==> src/rtl/driver_bbm_pkg.sv <==
// Shared types and constants for the half-bridge break-before-make sequencer.
package driver_bbm_pkg;

  typedef enum logic [2:0] {
    StIdle,
    StDeadT,
    StDeadB,
    StTopOn,
    StBotOn,
    StOffT,
    StOffB,
    StFault
  } bbm_state_t;

  localparam logic [1:0] FaultNone = 2'b00;
  localparam logic [1:0] FaultTop  = 2'b01;
  localparam logic [1:0] FaultBot  = 2'b10;
  localparam logic [1:0] FaultBoth = 2'b11;

  localparam int unsigned SyncStagesDefault = 2;

  function automatic int unsigned max3(int unsigned a, int unsigned b, int unsigned c);
    int unsigned m;
    m = (a > b) ? a : b;
    return (m > c) ? m : c;
  endfunction

endpackage

==> src/rtl/driver_sync.sv <==
// N-stage flop synchronizer for a single asynchronous input, async active-low reset.
module driver_sync #(
  parameter int unsigned Stages = 2
) (
  input  logic clk,
  input  logic rst_n,
  input  logic d,
  output logic q
);

  logic [Stages-1:0] ff_q;

  always_ff @(posedge clk or negedge rst_n) begin
    if (!rst_n) begin
      ff_q <= '0;
    end else begin
      ff_q <= {ff_q[Stages-2:0], d};
    end
  end

  assign q = ff_q[Stages-1];

endmodule

==> src/rtl/driver_bbm_seq.sv <==
// Break-before-make gate sequencer with dead time, min on-time/blanking and stuck-switch faults.
// Optional diode-emulation zero-cross exit on the bottom switch: define DRIVER_ZCROSS_EN.
module driver_bbm_seq
  import driver_bbm_pkg::*;
#(
  parameter int unsigned DT_W        = 6,
  parameter int unsigned TMIN_W      = 8,
  parameter int unsigned TO_W        = 8,
  parameter int unsigned SYNC_STAGES = SyncStagesDefault
) (
  input  logic              clk,
  input  logic              rst_n,
  input  logic              enable_driver,
  input  logic              ok_driver,
  input  logic              topstate,
  input  logic              botstate,
  input  logic              topswstatus,
  input  logic              botswstatus,
  input  logic              topswipeak,
  input  logic              botswzcross,
  input  logic [DT_W-1:0]   cfg_dt,
  input  logic [TMIN_W-1:0] cfg_tmin,
  input  logic [TO_W-1:0]   cfg_to,
  output logic              topswon,
  output logic              botswon,
  output logic              fault,
  output logic [1:0]        fault_code,
  output logic [2:0]        seq_state
);

  localparam int unsigned CntW = max3(DT_W, TMIN_W, TO_W);

`ifdef DRIVER_ZCROSS_EN
  localparam int unsigned NumIn = 8;
`else
  localparam int unsigned NumIn = 7;
`endif

  logic [NumIn-1:0] async_in, sync_in;
  logic enable_s, ok_s, top_s, bot_s, topsw_s, botsw_s, ipeak_s;

`ifdef DRIVER_ZCROSS_EN
  logic zcross_s;
  assign async_in = {botswzcross, topswipeak, botswstatus, topswstatus,
                     botstate, topstate, ok_driver, enable_driver};
  assign zcross_s = sync_in[7];
`else
  logic unused_zcross;
  assign async_in = {topswipeak, botswstatus, topswstatus,
                     botstate, topstate, ok_driver, enable_driver};
  assign unused_zcross = botswzcross;
`endif

  assign {ipeak_s, botsw_s, topsw_s, bot_s, top_s, ok_s, enable_s} = sync_in[6:0];

  for (genvar i = 0; i < NumIn; i++) begin : g_sync
    driver_sync #(
      .Stages(SYNC_STAGES)
    ) u_sync (
      .clk  (clk),
      .rst_n(rst_n),
      .d    (async_in[i]),
      .q    (sync_in[i])
    );
  end

  bbm_state_t      state_q, state_d;
  logic [CntW-1:0] cnt_q, cnt_d;
  logic [1:0]      code_q, code_d;
  logic            pk_lock_q, pk_lock_d;
  logic            top_q, bot_q, fault_q;
`ifdef DRIVER_ZCROSS_EN
  logic            zc_lock_q, zc_lock_d;
`endif

  logic            go, top_req, bot_req, top_ok, bot_ok, tmin_done;
  logic [CntW-1:0] dt_load, to_load, cnt_inc, cnt_dec;

  assign go        = enable_s & ok_s;
  assign top_req   = top_s & ~bot_s;
  assign bot_req   = bot_s & ~top_s;
  assign top_ok    = go & top_req & ~pk_lock_q;
`ifdef DRIVER_ZCROSS_EN
  assign bot_ok    = go & bot_req & ~zc_lock_q;
`else
  assign bot_ok    = go & bot_req;
`endif
  assign dt_load   = CntW'(cfg_dt);
  assign to_load   = CntW'(cfg_to);
  assign tmin_done = (cnt_q >= CntW'(cfg_tmin));
  assign cnt_inc   = (cnt_q == '1) ? cnt_q : cnt_q + CntW'(1);
  assign cnt_dec   = (cnt_q == '0) ? cnt_q : cnt_q - CntW'(1);

  always_comb begin
    state_d   = state_q;
    cnt_d     = cnt_q;
    code_d    = code_q;
    // Locks release once the requesting phase input has been seen low.
    pk_lock_d = pk_lock_q & top_s;
`ifdef DRIVER_ZCROSS_EN
    zc_lock_d = zc_lock_q & bot_s;
`endif
    case (state_q)
      StIdle: begin
        if (top_ok && !botsw_s) begin
          state_d = StDeadT;
          cnt_d   = dt_load;
        end else if (bot_ok && !topsw_s) begin
          state_d = StDeadB;
          cnt_d   = dt_load;
        end
      end
      StDeadT: begin
        if (!top_ok) begin
          state_d = StIdle;
        end else if (cnt_q == '0) begin
          state_d = StTopOn;
        end else begin
          cnt_d = cnt_dec;
        end
      end
      StDeadB: begin
        if (!bot_ok) begin
          state_d = StIdle;
        end else if (cnt_q == '0) begin
          state_d = StBotOn;
        end else begin
          cnt_d = cnt_dec;
        end
      end
      StTopOn: begin
        if (!go) begin
          state_d = StOffT;
          cnt_d   = to_load;
        end else if (tmin_done && (!top_req || ipeak_s)) begin
          state_d = StOffT;
          cnt_d   = to_load;
          if (top_req) pk_lock_d = 1'b1;
        end else begin
          cnt_d = cnt_inc;
        end
      end
      StBotOn: begin
        if (!go || (tmin_done && !bot_req)) begin
          state_d = StOffB;
          cnt_d   = to_load;
`ifdef DRIVER_ZCROSS_EN
        end else if (tmin_done && zcross_s) begin
          state_d   = StOffB;
          cnt_d     = to_load;
          zc_lock_d = 1'b1;
`endif
        end else begin
          cnt_d = cnt_inc;
        end
      end
      StOffT: begin
        if (!topsw_s) begin
          state_d = StIdle;
          if (bot_ok) begin
            state_d = StDeadB;
            cnt_d   = dt_load;
          end
        end else if (cnt_q <= CntW'(1)) begin
          // A zero timeout still allows the one OFF cycle before faulting.
          state_d = StFault;
          code_d  = FaultTop;
        end else begin
          cnt_d = cnt_dec;
        end
      end
      StOffB: begin
        if (!botsw_s) begin
          state_d = StIdle;
          if (top_ok) begin
            state_d = StDeadT;
            cnt_d   = dt_load;
          end
        end else if (cnt_q <= CntW'(1)) begin
          state_d = StFault;
          code_d  = FaultBot;
        end else begin
          cnt_d = cnt_dec;
        end
      end
      StFault: begin
        if (!enable_s && !topsw_s && !botsw_s) begin
          state_d = StIdle;
          code_d  = FaultNone;
          cnt_d   = '0;
        end
      end
      default: state_d = StIdle;
    endcase

    if (topsw_s && botsw_s && (state_q != StFault)) begin
      state_d = StFault;
      code_d  = FaultBoth;
    end
  end

  always_ff @(posedge clk or negedge rst_n) begin
    if (!rst_n) begin
      state_q   <= StIdle;
      cnt_q     <= '0;
      code_q    <= FaultNone;
      pk_lock_q <= 1'b0;
      top_q     <= 1'b0;
      bot_q     <= 1'b0;
      fault_q   <= 1'b0;
`ifdef DRIVER_ZCROSS_EN
      zc_lock_q <= 1'b0;
`endif
    end else begin
      state_q   <= state_d;
      cnt_q     <= cnt_d;
      code_q    <= code_d;
      pk_lock_q <= pk_lock_d;
      top_q     <= (state_d == StTopOn);
      bot_q     <= (state_d == StBotOn);
      fault_q   <= (state_d == StFault);
`ifdef DRIVER_ZCROSS_EN
      zc_lock_q <= zc_lock_d;
`endif
    end
  end

  assign topswon    = top_q & ~bot_q;
  assign botswon    = bot_q & ~top_q;
  assign fault      = fault_q;
  assign fault_code = code_q;
  assign seq_state  = state_q;

endmodule

==> config.mk <==
export PLATFORM = asap7
export DESIGN_NAME = driver_bbm_seq
export DESIGN_NICKNAME = d
export VERILOG_FILES = /design/src/rtl/driver_bbm_pkg.sv /design/src/rtl/driver_sync.sv /design/src/rtl/driver_bbm_seq.sv
export SDC_FILE = /design/constraint.sdc
export NUM_CORES = 1
export LEC_CHECK = 0
export ABC_CLOCK_PERIOD_IN_PS = 420
export BUFFER_PORTS_ARGS = -buffer_cell BUFx2_ASAP7_75t_R
export CAP_MARGIN = 40
export CORE_MARGIN = 1
export CORE_UTILIZATION = 53
export CORNER = TC
export DETAILED_ROUTE_END_ITERATION = 16
export PLACE_DENSITY = 0.76
export SKIP_CTS_REPAIR_TIMING = 1
export SLEW_MARGIN = 30
export SYNTH_ARGS = -nofsm -noshare
export SYNTH_HDL_FRONTEND = slang
export SYNTH_HIERARCHICAL = 1
export SYNTH_MINIMUM_KEEP_SIZE = 0
export SYNTH_SLANG_ARGS = --single-unit
==> constraint.sdc <==
# times in ps, capacitances in fF
create_clock -name clk -period 420 [get_ports clk]
set_clock_uncertainty 10 [all_clocks]
set_input_delay 21 -clock clk [delete_from_list [all_inputs] [get_ports clk]]
set_output_delay 21 -clock clk [all_outputs]
set_load 2 [all_outputs]
Yosys cells after proc, flatten, opt, wreduce, memory -nomap -nowiden --
Index checks and enable logic that the tools add are counted.
Storage, ports and cells: flip-flop bits (word level) 31, input bits 32, logic and storage cells 121
Operators by class: add/subtract/negate cells 2, $lt $le $gt $ge 2, equal/unequal tests 23, muxes and demuxes 45, bitwise logic cells 14, reduce and logical (&&, ||, !) cells 21
Operator list (number):
- $mux 8 | 16
- $pmux 8 s8 | 1
- $mux 3 | 14
- $pmux 3 s8 | 1
- $eq 3x3->1 const B | 6
- $ne 3x3->1 const B | 5
- $mux 2 | 7
- $ne 3x2->1 const B | 4
- $reduce_and 6->1 | 2
- $and 1x1->1 | 9
- $eq 3x2->1 const B | 3
- $add 8x1->8 const B | 1
- $eq 8x8->1 const B | 1
- $ge 8x8->1 | 1
- $le 8x1->1 const B | 1
- $logic_and 1x1->1 | 8
- $logic_not 8->1 | 1
- $sub 8x1->8 const B | 1
- $logic_not 1->1 | 6
- $ne 2x2->1 const B | 3
- $pmux 2 s3 | 1
- $mux 1 | 5
- $not 1->1 | 5
- $reduce_bool 4->1 | 1
- other kinds (3) | 4

Longest topological paths before layout --
Gate-level depths: netlist of run 1.
depth in word-level cells 10, depth in mapped cells 10, gate-level depth less buffers 8

Hierarchy --
The synthesis of run 1 kept the hierarchy.
By module, submodules not included:
- driver_bbm_seq | times used 1, cells an instance 243, area an instance 29.335 sq um
- driver_sync | times used 7, cells an instance 5, area an instance 0.948 sq um

Worst setup path before layout of run 1 --
OpenSTA, ideal clock, no wires.
path kind register to register, start point reg cnt_q[0], end point reg cnt_q[1], arrival 320.7 ps, required time 401.5 ps, setup slack 80.8 ps, cell stages (with the launch flop) 10, path buffers 2, cells stage by stage DFFASRHQNx1 BUFx6f OA211x2 OA22x2 MAJx2 OA21x2 AO32x1 BUFx6f OA211x2 OA211x2
Between the ends: cells in the longest elaborated chain, start to end 5, elaborated cells on any way between the ends 21
RTL lines:
- from (decl) | line driver_bbm_seq.sv:68 | logic [CntW-1:0] cnt_q, cnt_d;
- from (signal assigned) | line driver_bbm_seq.sv:216 | cnt_q <= cnt_d;
- $sub 8x1->8 (tied with other cells) | line driver_bbm_seq.sv:92 | assign cnt_dec = (cnt_q == '0) ? cnt_q : cnt_q - CntW'(1);
- $mux 8 (tied with other cells) | line driver_bbm_seq.sv:92
- $mux 8 (tied with other cells) | line driver_bbm_seq.sv:164, driver_bbm_seq.sv:179
- $mux 8 (tied with other cells) | line driver_bbm_seq.sv:173 | if (!botsw_s) begin
- $pmux 8 s8 (*) | line driver_bbm_seq.sv:103 | case (state_q)
Every way passes the cells marked *; elsewhere a longest branch is shown, timed or not. The select of a mux whose other input is x is not followed. A chain may end at the register's enable or synchronous reset.

Worst setup path in the final report of run 1 --
start point reg cnt_q[4], end point reg cnt_q[3]
Between the ends: cells in the longest elaborated chain, start to end 5, elaborated cells on any way between the ends 19
RTL lines:
- $ge 8x8->1 (tied with other cells) | line driver_bbm_seq.sv:90 | assign tmin_done = (cnt_q >= CntW'(cfg_tmin));
- $logic_and 1x1->1 (tied with other cells) | line driver_bbm_seq.sv:135 | end else if (tmin_done && (!top_req || ipeak_s)) begin
- $mux 8 (tied with other cells) | line driver_bbm_seq.sv:135
- $mux 8 (tied with other cells) | line driver_bbm_seq.sv:132 | if (!go) begin
- $pmux 8 s8 (*) | line driver_bbm_seq.sv:103
Marks and branches as above.

==> results of run 1 <==
## logic make-up after synthesis
kind of cell / count (synthesis) / synth area share
AOI/OAI and AO/OA: 67 / 0.237
other: 8 / 0.00973
and+or+nand+nor: 101 / 0.263
buffers and inverters: 58 / 0.107
DFF: 31 / 0.327
xor gates and xnor gates: 11 / 0.0495
adders and majority gates: 2 / 0.00730
## metrics by stage
step | util | setup WS [ps]
after floorplan | - | 80.8
after detailed placement | 0.615 | 48.0
final | 0.669 | 28.3
after global routing | 0.669 | 17.1
after global placement | 0.615 | 48.4
after CTS | 0.627 | 42.5
## where the power goes
| group | internal [W] | total, W | switching (W) |
|---|---|---|---|
| clock | 0.0000291 | 0.0000608 | 0.0000317 |
| sequential | 0.000112 | 0.000148 | 0.0000360 |
| combinational | 0.000223 | 0.000444 | 0.000221 |
## path summary, 6_finish.rpt
path / slack, ps / to / cells past startpoint / from
setup / recovery: 28 / cnt_q[3]$_DFFE_PN0P_ / 8 / cnt_q[4]$_DFFE_PN0P_
max in group asynchronous: 358 / cnt_q[6]$_DFFE_PN0P_ / 3 / rst_n
min in group asynchronous: 5 / g_sync[6].u_sync/ff_q[1]$_DFF_PN0_ / 3 / rst_n
hold / removal: 4 / cnt_q[6]$_DFFE_PN0P_ / 4 / cfg_to[6]
setup reg to reg: 28 / cnt_q[3]$_DFFE_PN0P_ / 8 / cnt_q[4]$_DFFE_PN0P_
hold reg to reg: 36 / g_sync[6].u_sync/ff_q[1]$_DFF_PN0_ / 1 / g_sync[6].u_sync/ff_q[0]$_DFF_PN0_
## flip-flops by register name, indices dropped and copies added, names as in the netlist
signal and cells:
bot_q 1, cnt_q 8, fault 1, fault_code 2, g_sync.u_sync/ff_q 14, pk_lock_q 1
seq_state 3, top_q 1
## worst min-delay path, delay by kind of cell
family	cells	cell delay, ps
AOI/OAI and AO/OA	1	19
buffers and inverters	2	32
and+or+nand+nor	1	14
## per-layer routing
layer | vias up | part of all wire
M1 | 1140 | -
M4 | 27 | 0.099
M7 | - | 0
M3 | 166 | 0.52
M2 | 1560 | 0.35
M6 | 0 | 0
M5 | 0 | 0.032
## cell usage after synthesis, types with 4 or more instances
cell,number
AND2x2,11
AND3x1,28
AND4x1,7
AO21x1,13
AO32x1,7
AOI211x1,5
AOI21x1,6
AOI221x1,5
BUFx2,7
BUFx3,5
BUFx6f,4
DFFASRHQNx1,31
INVx1,26
INVx3,14
NAND2x1,17
NOR2x1,5
OA211x2,6
OA21x2,9
OAI21x1,4
OR2x2,5
OR3x1,11
OR4x1,8
TIEHIx1,8
XNOR2x2,8
## cell type report
class,count,share of cell area
Clock buffer,7,0.0161
Clock inverter,1,0.00197
Inverter,41,0.0498
Multi-Input combinational cell,181,0.450
Sequential cell,31,0.264
Tap cell,60,0.0393
Tie cell,31,0.0305
Timing Repair Buffer,88,0.148
==> results.md, run 1 <==
* Hold slack at 4.26 ps
* Crit-path leading delay family: simple AND/OR/NAND/NOR gates
* Crit path kind: flip-flop to flip-flop
* First-pass GRT wire length at approximately 1.1 mm
* Vias in the first global route at roughly 2600
* Hold Crit Class: input pin to flip-flop
* Static leakage at just over 30 nW
* Total power at 0.000653 W
* Power Density at 14700 nW/um2
* Dpl cell area at 40.9 um2
* WL M4 at a little over 70 um
* # clock sinks at 31
* Fraction of final layout cells sized beyond drive strength 1 at 0.424
* Crit path max fanout at 9
* Critical Path Start Type: flip-flop
* Hpwl dp at 529 um
* Syn_area_per_cell at 0.129 um2
* F_max at 2.55 GHz
* Drt first pass iters at 2
* # rows at 30
* Final hold vios at 0
* # IOs at 40
* Synth Register Bits at 31
* Initial core utilization at 0.541
* Iter 0 DRT Violations at 39
* Required time of the worst setup path at 447 ps
* Core Footprint at 66.5 um2
* Die area at 105 um2
* Post-Syn Area at 36.0 um2
* Most used DFF post-synth: DFFASRHQNx1
* Post-Route WL at 714 um
* Critical Path Max Stage Delay at 97 ps
* Clk buf depth at 2
* Highest-count cells in the layout ignoring fill and taps: BUFx2, DFFASRHQNx1, TIEHIx1
* Drt drc at 0
* Post-synth top area share at 0.327
* Die span in y at ~10 um
* M2 Use GR at 0.175
* Top post-synthesis cells by area: DFFASRHQNx1, AND3x1, NAND2x1
* Reg area at 11.8 um2
* Period Utilization, post-route at 0.933
* Overflow after GRT at 0
* M3 track demand over resource at 0.177
* Grt M4 use at 0.0292
* Clock latency on the worst-skew pair at 52 ps
* Vias per inst at 6.58
* Slew @ Worst Pin at 138 ps
* Root buf cell: BUFx2
* Chip Width at 10.2 um
* Fin nets at 411
* Slowest stage cell, crit path: DFFASRHQNx1
* Cts bufs inserted at 5
* Largest net degree at the start of global routing at 32
* Inst Count DP at 394
* Max Cap Viol at 0
* GRT Overall Usage at 0.0836
* Cells after Synth at 278
* Unrepaired setup endpoints after global routing: false
* H-Tree Depth at 2
* CP Cell Sequence: OR5x1 > NOR2x1 > AND3x1 > NOR3x1 > XNOR2x2 > AOI211x1 > AOI221x1 > BUFx2
* Synth-to-layout area growth at 23.6%
* Setup TNS at 0 ps
* # port buffers at 38
* Outcome: completed
* WP data arrival at 418 ps
* Routed vias at about 2900
* Post-synthesis sequential area ratio at 0.327
* Final Instance Area at 44.5 um2
* DR WL/cell at 1.62 um
* Clock transition at path regs at 33 ps
* Ant. Diodes at 0
* Length of routed wiring on M2 at 250 um
* Routed wl M3 at 368 um
* Area of the multi-input gates at 20.0 um2
* Post-route insts no fill at between 400 and 500
* Crit path buf inv count at 1
* Cell taking the most area after synthesis: DFFASRHQNx1
* Count of different cell masters after synthesis at 40
* GP Congestion at 0.574
* Min Tclk post-route at 392 ps
* Share of synthesized flip-flops with an asynchronous set or reset at 1.00
* GR peak layer: M3
* Ys Warns at 39
* Fillers at ~390
* Final setup fails at 0
* Max-slew violations at 0
* VDD IR max at 0.00380 V
* Commonest non-fill, non-tap cell in the layout: BUFx2
* CTS tree: built
* Antenna Nets Post-Route at 0
* Slew margin rel. at 0.570
* Critical path endpoint category: flip-flop
Note: power is estimated with default switching activity, not from simulation.
==> run 2, diff against run 1 <==
--- a/config.mk
+++ b/config.mk
@@ -5,7 +5,7 @@
 export SDC_FILE = /design/constraint.sdc
 export NUM_CORES = 1
 export LEC_CHECK = 0
-export ABC_CLOCK_PERIOD_IN_PS = 420
+export ABC_CLOCK_PERIOD_IN_PS = 510
 export BUFFER_PORTS_ARGS = -buffer_cell BUFx2_ASAP7_75t_R
 export CAP_MARGIN = 40
 export CORE_MARGIN = 1
==> constraint.sdc (replaced) <==
# times in ps, capacitances in fF
create_clock -name clk -period 510 [get_ports clk]
set_clock_uncertainty 10 [all_clocks]
set_input_delay 25.5 -clock clk [delete_from_list [all_inputs] [get_ports clk]]
set_output_delay 25.5 -clock clk [all_outputs]
set_load 2 [all_outputs]
==> run 2 against run 1 <==
Critical path depth is 1 lower. Non-clock buffer count is 10 lower. Sequential share of layout area is 0.56 points higher. Flip-flop and latch count stayed put. Sequential power is 12% lower. Die area stayed put. Global-route usage hardly changed. Routed wire length is 0.14% higher. Setup slack better by 70 ps. Total power is 21% lower. Cell area is 2.1% lower. Via count is 2.1% lower. Critical path type unchanged.
==> results.md, run 2 (synthesis results as in run 1) <==
* Static leakage at 29.4 nW (-3.8%)
* Reg2reg start: seq_state[1]$_DFF_PN0_
* Final hold vios at 0 (unchanged)
* Clock transition at path regs at 35 ps (+2 ps)
* Min Tclk post-route at 412 ps (+20.1 ps)
* Overflow after GRT at 0 (unchanged)
* Crit path max fanout at 15 (+6)
* Post-Route WL at 715 um (+0.14%)
* Drt drc at 0 (unchanged)
* First-pass GRT wire length at 1.11 mm (+0.91%)
* Unrepaired setup endpoints after global routing: false
* Slowest stage cell, crit path: DFFASRHQNx1
* GRT Overall Usage at 0.0838 (+0.000236)
* Final setup fails at 0 (unchanged)
* Antenna Nets Post-Route at 0 (unchanged)
* Ant. Diodes at 0 (unchanged)
* Die span in y at 10.2 um (unchanged)
* # clock sinks at 31 (unchanged)
* Iter 0 DRT Violations at 72 (+85%)
* Required time of the worst setup path at 537 ps (+90 ps)
* Max FFs per register at 14 (unchanged)
* VDD IR max at 0.00263 V (-31%)
* Cts bufs inserted at 5 (unchanged)
* GR peak layer: M2
* CTS tree: built
* Drt first pass iters at 4 (+2)
* Chip Width at 10.2 um (unchanged)
* Hold Crit Class: input pin to flip-flop
* Highest-count cells in the layout ignoring fill and taps: BUFx2, DFFASRHQNx1, TIEHIx1
* CP startpoint: seq_state[1]$_DFF_PN0_
* Power Density at 11900 nW/um2 (-19%)
* Clk buf depth at 2 (unchanged)
* Critical Path Start Type: flip-flop
* Slew @ Worst Pin at 118 ps (-20.0 ps)
* Routed vias at 2833 (-2.1%)
* # port buffers at 38 (unchanged)
* Slew margin rel. at 0.632 (+0.0625)
* M3 track demand over resource at 0.177 (-0.000308)
* H-Tree Depth at 2 (unchanged)
* # rows at 30 (unchanged)
* DR WL/cell at 1.66 um (+2.5%)
* Fin nets at 401 (-2.4%)
* Grt M4 use at 0.0284 (-0.000801)
* Hold wc startpoint: cfg_dt[0]
* GP Congestion at 0.546 (-4.9%)
* Outcome: completed
* Crit path kind: flip-flop to flip-flop
* Largest Register: g_sync.u_sync/ff_q
* Initial core utilization at 0.541 (unchanged)
* Synth-to-layout area growth at 21.1%
* R2R Setup Slk at 98 ps (+70 ps)
* Reg-to-Reg End: cnt_q[6]$_DFFE_PN0P_
* Dpl cell area at 40.1 um2 (-1.9%)
* Largest net degree at the start of global routing at 32 (unchanged)
* F_max at 2.43 GHz (-4.9%)
* Vias per inst at 6.59 (+0.20%)
* Final Instance Area at 43.6 um2 (-2.1%)
* Die area at 105 um2 (unchanged)
* Critical path endpoint category: flip-flop
* WP data arrival at 439 ps (+20 ps)
* M2 Use GR at 0.182 (+0.00727)
* Setup TNS at 0 ps (unchanged)
* Hold slack at 1.18 ps (-3.08 ps)
* Critical Path Max Stage Delay at 112 ps (+15 ps)
* Fillers at 389 (+1.0%)
* Commonest non-fill, non-tap cell in the layout: BUFx2
* R2R depth at 7 (-1)
* CP Cell Sequence: INVx2 > OR4x1 > AO21x1 > OA211x2 > NAND3x1 > OR2x2 > AO211x2
* Total power at 0.000518 W (-21%)
* CP Capture Point: cnt_q[6]$_DFFE_PN0P_
* Core Footprint at 66.5 um2 (unchanged)
* # IOs at 40 (unchanged)
* Max Cap Viol at 0 (unchanged)
* Root buf cell: BUFx2
* Vias in the first global route at 2586 (-0.46%)
* Max-slew violations at 0 (unchanged)
* Period Utilization, post-route at 0.807 (-0.125)
* Fraction of final layout cells sized beyond drive strength 1 at 0.408 (-0.0156)
* Clock latency on the worst-skew pair at 53 ps (about the same)
* Hpwl dp at 515 um (-2.7%)
-- run 2: cell count changes in the layout (fill, tap and decap cells not counted), sizes merged --
cell  change
BUF      -11
INV       +1
-- run 2: critical path, delay by kind of cell, from the launching register on --
family | cells | cell delay [ps]
compound gates | 3 | 88
flops | 1 | 112
buf+inv | 1 | 38
simple gates | 3 | 145
-- run 2: power breakdown --
part	internal (W)	total (W)	switching, W
Combinational	0.000169	0.000340	0.000170
Sequential	0.0000925	0.000130	0.0000371
Clock	0.0000201	0.0000486	0.0000285
Total	0.000282	0.000518	0.000236
-- run 2: per-stage QoR --
stage | worst slack, ps | utilization | std cells
after global placement | 112 | 0.603 | 385
after detailed placement | 108 | 0.603 | 385
after CTS | 101 | 0.614 | 393
after global routing | 89.2 | 0.655 | 430
final | 98.2 | 0.655 | 430
after floorplan | 171 | - | 301
-- run 2: final cells by class --
type	count	area [um2]	area share
multi-input cells	181	20.0	0.459
clock inverters	2	0.175	0.00402
tie cells	31	1.36	0.0311
flip-flops and latches	31	11.8	0.270
clock buffers	6	0.569	0.0131
repair buffers	78	5.73	0.132
inverters	41	2.22	0.0509
well taps	60	1.75	0.0402
-- run 2: worst min-delay path by stage --
stage | to | cells after the start
floorplan | bot_q$_DFF_PN0_ | 0
global placement | g_sync[3].u_sync/ff_q[0]$_DFF_PN0_ | 1
detailed placement | g_sync[2].u_sync/ff_q[0]$_DFF_PN0_ | 1
CTS | g_sync[1].u_sync/ff_q[0]$_DFF_PN0_ | 1
global route | cnt_q[0]$_DFFE_PN0P_ | 4
finish | cnt_q[0]$_DFFE_PN0P_ | 4
-- run 2: per-layer routing --
metal	share of wire	wire (um)
M7	0	0
M6	0	0
M5	0.028	20
M4	0.10	72
M3	0.52	370
M2	0.35	251
==> run 3, diff against run 2 <==
--- a/config.mk
+++ b/config.mk
@@ -5,7 +5,7 @@
 export SDC_FILE = /design/constraint.sdc
 export NUM_CORES = 1
 export LEC_CHECK = 0
-export ABC_CLOCK_PERIOD_IN_PS = 510
+export ABC_CLOCK_PERIOD_IN_PS = 390
 export BUFFER_PORTS_ARGS = -buffer_cell BUFx2_ASAP7_75t_R
 export CAP_MARGIN = 40
 export CORE_MARGIN = 1
==> constraint.sdc (replaced) <==
# times in ps, capacitances in fF
create_clock -name clk -period 390 [get_ports clk]
set_clock_uncertainty 10 [all_clocks]
set_input_delay 19.5 -clock clk [delete_from_list [all_inputs] [get_ports clk]]
set_output_delay 19.5 -clock clk [all_outputs]
set_load 2 [all_outputs]
==> run 3 against run 2 <==
Critical path depth is 1 higher. Routed wire length is 0.70% higher. Core utilization is 2.1 points higher. Final cell count is 4.0% higher. Combinational power is 44% higher. Flip-flop and latch count stayed put. Largest power group unchanged. Total power is 36% higher. First-iteration DRC count is 9.7% higher. Highest routed layer unchanged. Register-to-register slack worse by 83 ps. Non-clock buffer count is 17 higher. Die area stayed put.
==> results.md, run 3 (synthesis results as in run 1) <==
* H-Tree Depth at 2 (unchanged)
* Ant. Diodes at 0 (unchanged)
* Critical path endpoint category: flip-flop
* Vias per inst at 6.44 (-2.2%)
* Setup WS post-layout at 15.2 ps (-83.0 ps)
* Vias in the first global route at 2579 (-0.27%)
* Routed wl M3 at 368 um (-0.54%)
* Period Utilization, post-route at 0.961 (+0.154)
* Crit-path leading delay family: simple AND/OR/NAND/NOR gates
* Drt first pass iters at 4 (unchanged)
* Antenna Nets Post-Route at 0 (unchanged)
* Clock transition at path regs at 34 ps (about the same)
* Routed vias at 2880 (+1.7%)
* Critical Path Start Type: flip-flop
* Static leakage at 31.3 nW (+6.3%)
* Die span in y at 10.2 um (unchanged)
* Highest-count cells in the layout ignoring fill and taps: BUFx2, DFFASRHQNx1, TIEHIx1
* Length of routed wiring on M2 at 259 um (+3.2%)
* Slew margin rel. at 0.589 (-0.0432)
* Max FFs per register at 14 (unchanged)
* Commonest non-fill, non-tap cell in the layout: BUFx2
* # clock sinks at 31 (unchanged)
* # rows at 30 (unchanged)
* Setup WS pre-CTS at 26.6 ps (-81.5 ps)
* Initial core utilization at 0.541 (unchanged)
* WL M4 at 69 um (-4.2%)
* Inst Count DP at 399 (+3.6%)
* GRT Overall Usage at 0.0843 (+0.000467)
* Hpwl dp at 534 um (+3.8%)
* Cts bufs inserted at 5 (unchanged)
* Post-Route WL at 720 um (+0.70%)
* CP Cell Sequence: OR5x1 > NOR2x1 > AND3x1 > NOR3x1 > AOI21x1 > AOI211x1 > AOI221x1 > BUFx2
* Critical Path Max Stage Delay at 97 ps (-15 ps)
* Max-slew violations at 0 (unchanged)
* Unrepaired setup endpoints after global routing: false
* DR WL/cell at 1.61 um (-3.1%)
* Overflow after GRT at 0 (unchanged)
* First-pass GRT wire length at 1.11 mm (+0.18%)
* Clk buf depth at 2 (unchanged)
* Crit path buf inv count at 1 (unchanged)
* Final Instance Area at 45.0 um2 (+3.3%)
* Largest Register: g_sync.u_sync/ff_q
* Power Density at 15700 nW/um2 (+32%)
* # IOs at 40 (unchanged)
* Setup TNS at 0 ps (unchanged)
* Required time of the worst setup path at 415 ps (-122 ps)
* Synth-to-layout area growth at 25.1%
* Slowest stage cell, crit path: DFFASRHQNx1
* Drt drc at 0 (unchanged)
* Hold Crit Class: input pin to flip-flop
* WP data arrival at 400 ps (-39 ps)
* Fraction of final layout cells sized beyond drive strength 1 at 0.434 (+0.0260)
* Root buf cell: BUFx2
* Clock latency on the worst-skew pair at 52 ps (about the same)
* Iter 0 DRT Violations at 79 (+9.7%)
* Crit path kind: flip-flop to flip-flop
* Min Tclk post-route at 375 ps (-37.0 ps)
* CTS tree: built
* # port buffers at 38 (unchanged)
* Crit path max fanout at 9 (-6)
* Dpl cell area at 41.3 um2 (+3.1%)
* Slew @ Worst Pin at 131 ps (+13.8 ps)
* Outcome: completed
* Fin nets at 418 (+4.2%)
* Chip Width at 10.2 um (unchanged)
* F_max at 2.67 GHz (+9.9%)
* Final hold vios at 0 (unchanged)
* Largest net degree at the start of global routing at 32 (unchanged)
* Core Footprint at 66.5 um2 (unchanged)
* VDD IR max at 0.00386 V (+47%)
* GP Congestion at 0.572 (+4.8%)
* Die area at 105 um2 (unchanged)
* Final setup fails at 0 (unchanged)
* Max Cap Viol at 0 (unchanged)
* Post-route insts no fill at 447 (+4.0%)
==> run 3: cell types whose count changed in the layout (fill, tap and decap cells not counted) <==
cell	previous run	this run
BUFx2	80	84
BUFx3	3	17
INVx4	2	1
==> run 3: worst paths after layout <==
path	startpoint	to	slack, ps	depth (start not counted)
setup / recovery	cnt_q[4]$_DFFE_PN0P_	cnt_q[2]$_DFFE_PN0P_	15	8
hold / removal	cfg_to[6]	cnt_q[6]$_DFFE_PN0P_	3	4
setup reg to reg	cnt_q[4]$_DFFE_PN0P_	cnt_q[2]$_DFFE_PN0P_	15	8
hold reg to reg	g_sync[6].u_sync/ff_q[0]$_DFF_PN0_	g_sync[6].u_sync/ff_q[1]$_DFF_PN0_	35	1
max in group asynchronous	rst_n	cnt_q[3]$_DFFE_PN0P_	327	3
min in group asynchronous	rst_n	pk_lock_q$_DFF_PN0_	9	3
==> run 3: worst min-delay path, stage by stage <==
cell and delay, ps:
BUFx2 15, BUFx2 17, AND3x1 14, AO211x2 19
==> run 3: cell type report <==
type	count	area (um2)
Fill cell	378	21.5
Multi-Input combinational cell	181	20.0
Sequential cell	31	11.8
Timing Repair Buffer	95	7.17
Inverter	41	2.22
Tap cell	60	1.75
Tie cell	31	1.36
Clock buffer	7	0.642
Clock inverter	1	0.0875
==> run 3: through the flow <==
stage / power, W / hold WS, ps / utilization
after floorplan: 0.000560 / -11.7 / -
after global placement: 0.000617 / 14.9 / 0.622
after detailed placement: 0.000621 / 15.0 / 0.622
after CTS: 0.000681 / -46.8 / 0.633
after global routing: 0.000736 / 1.23 / 0.677
final: 0.000707 / 3.07 / 0.677
==> run 3: layer usage <==
layer  global-route usage  vias up  share of wire
M5                 0.0225        0          0.032
M2                  0.184     1540           0.36
M1                      -     1154              -
M4                 0.0276       26          0.096
M3                  0.175      160           0.51
M6                      0        0              0
M7                      0        -              0
==> run 3: where the power goes <==
group,internal (W),leakage [nW],switching [W],total [W]
Clock,0.0000275,0.819,0.0000340,0.0000615
Combinational,0.000246,25.0,0.000245,0.000491
Sequential,0.000121,5.42,0.0000334,0.000154
Total,0.000395,31.3,0.000312,0.000707
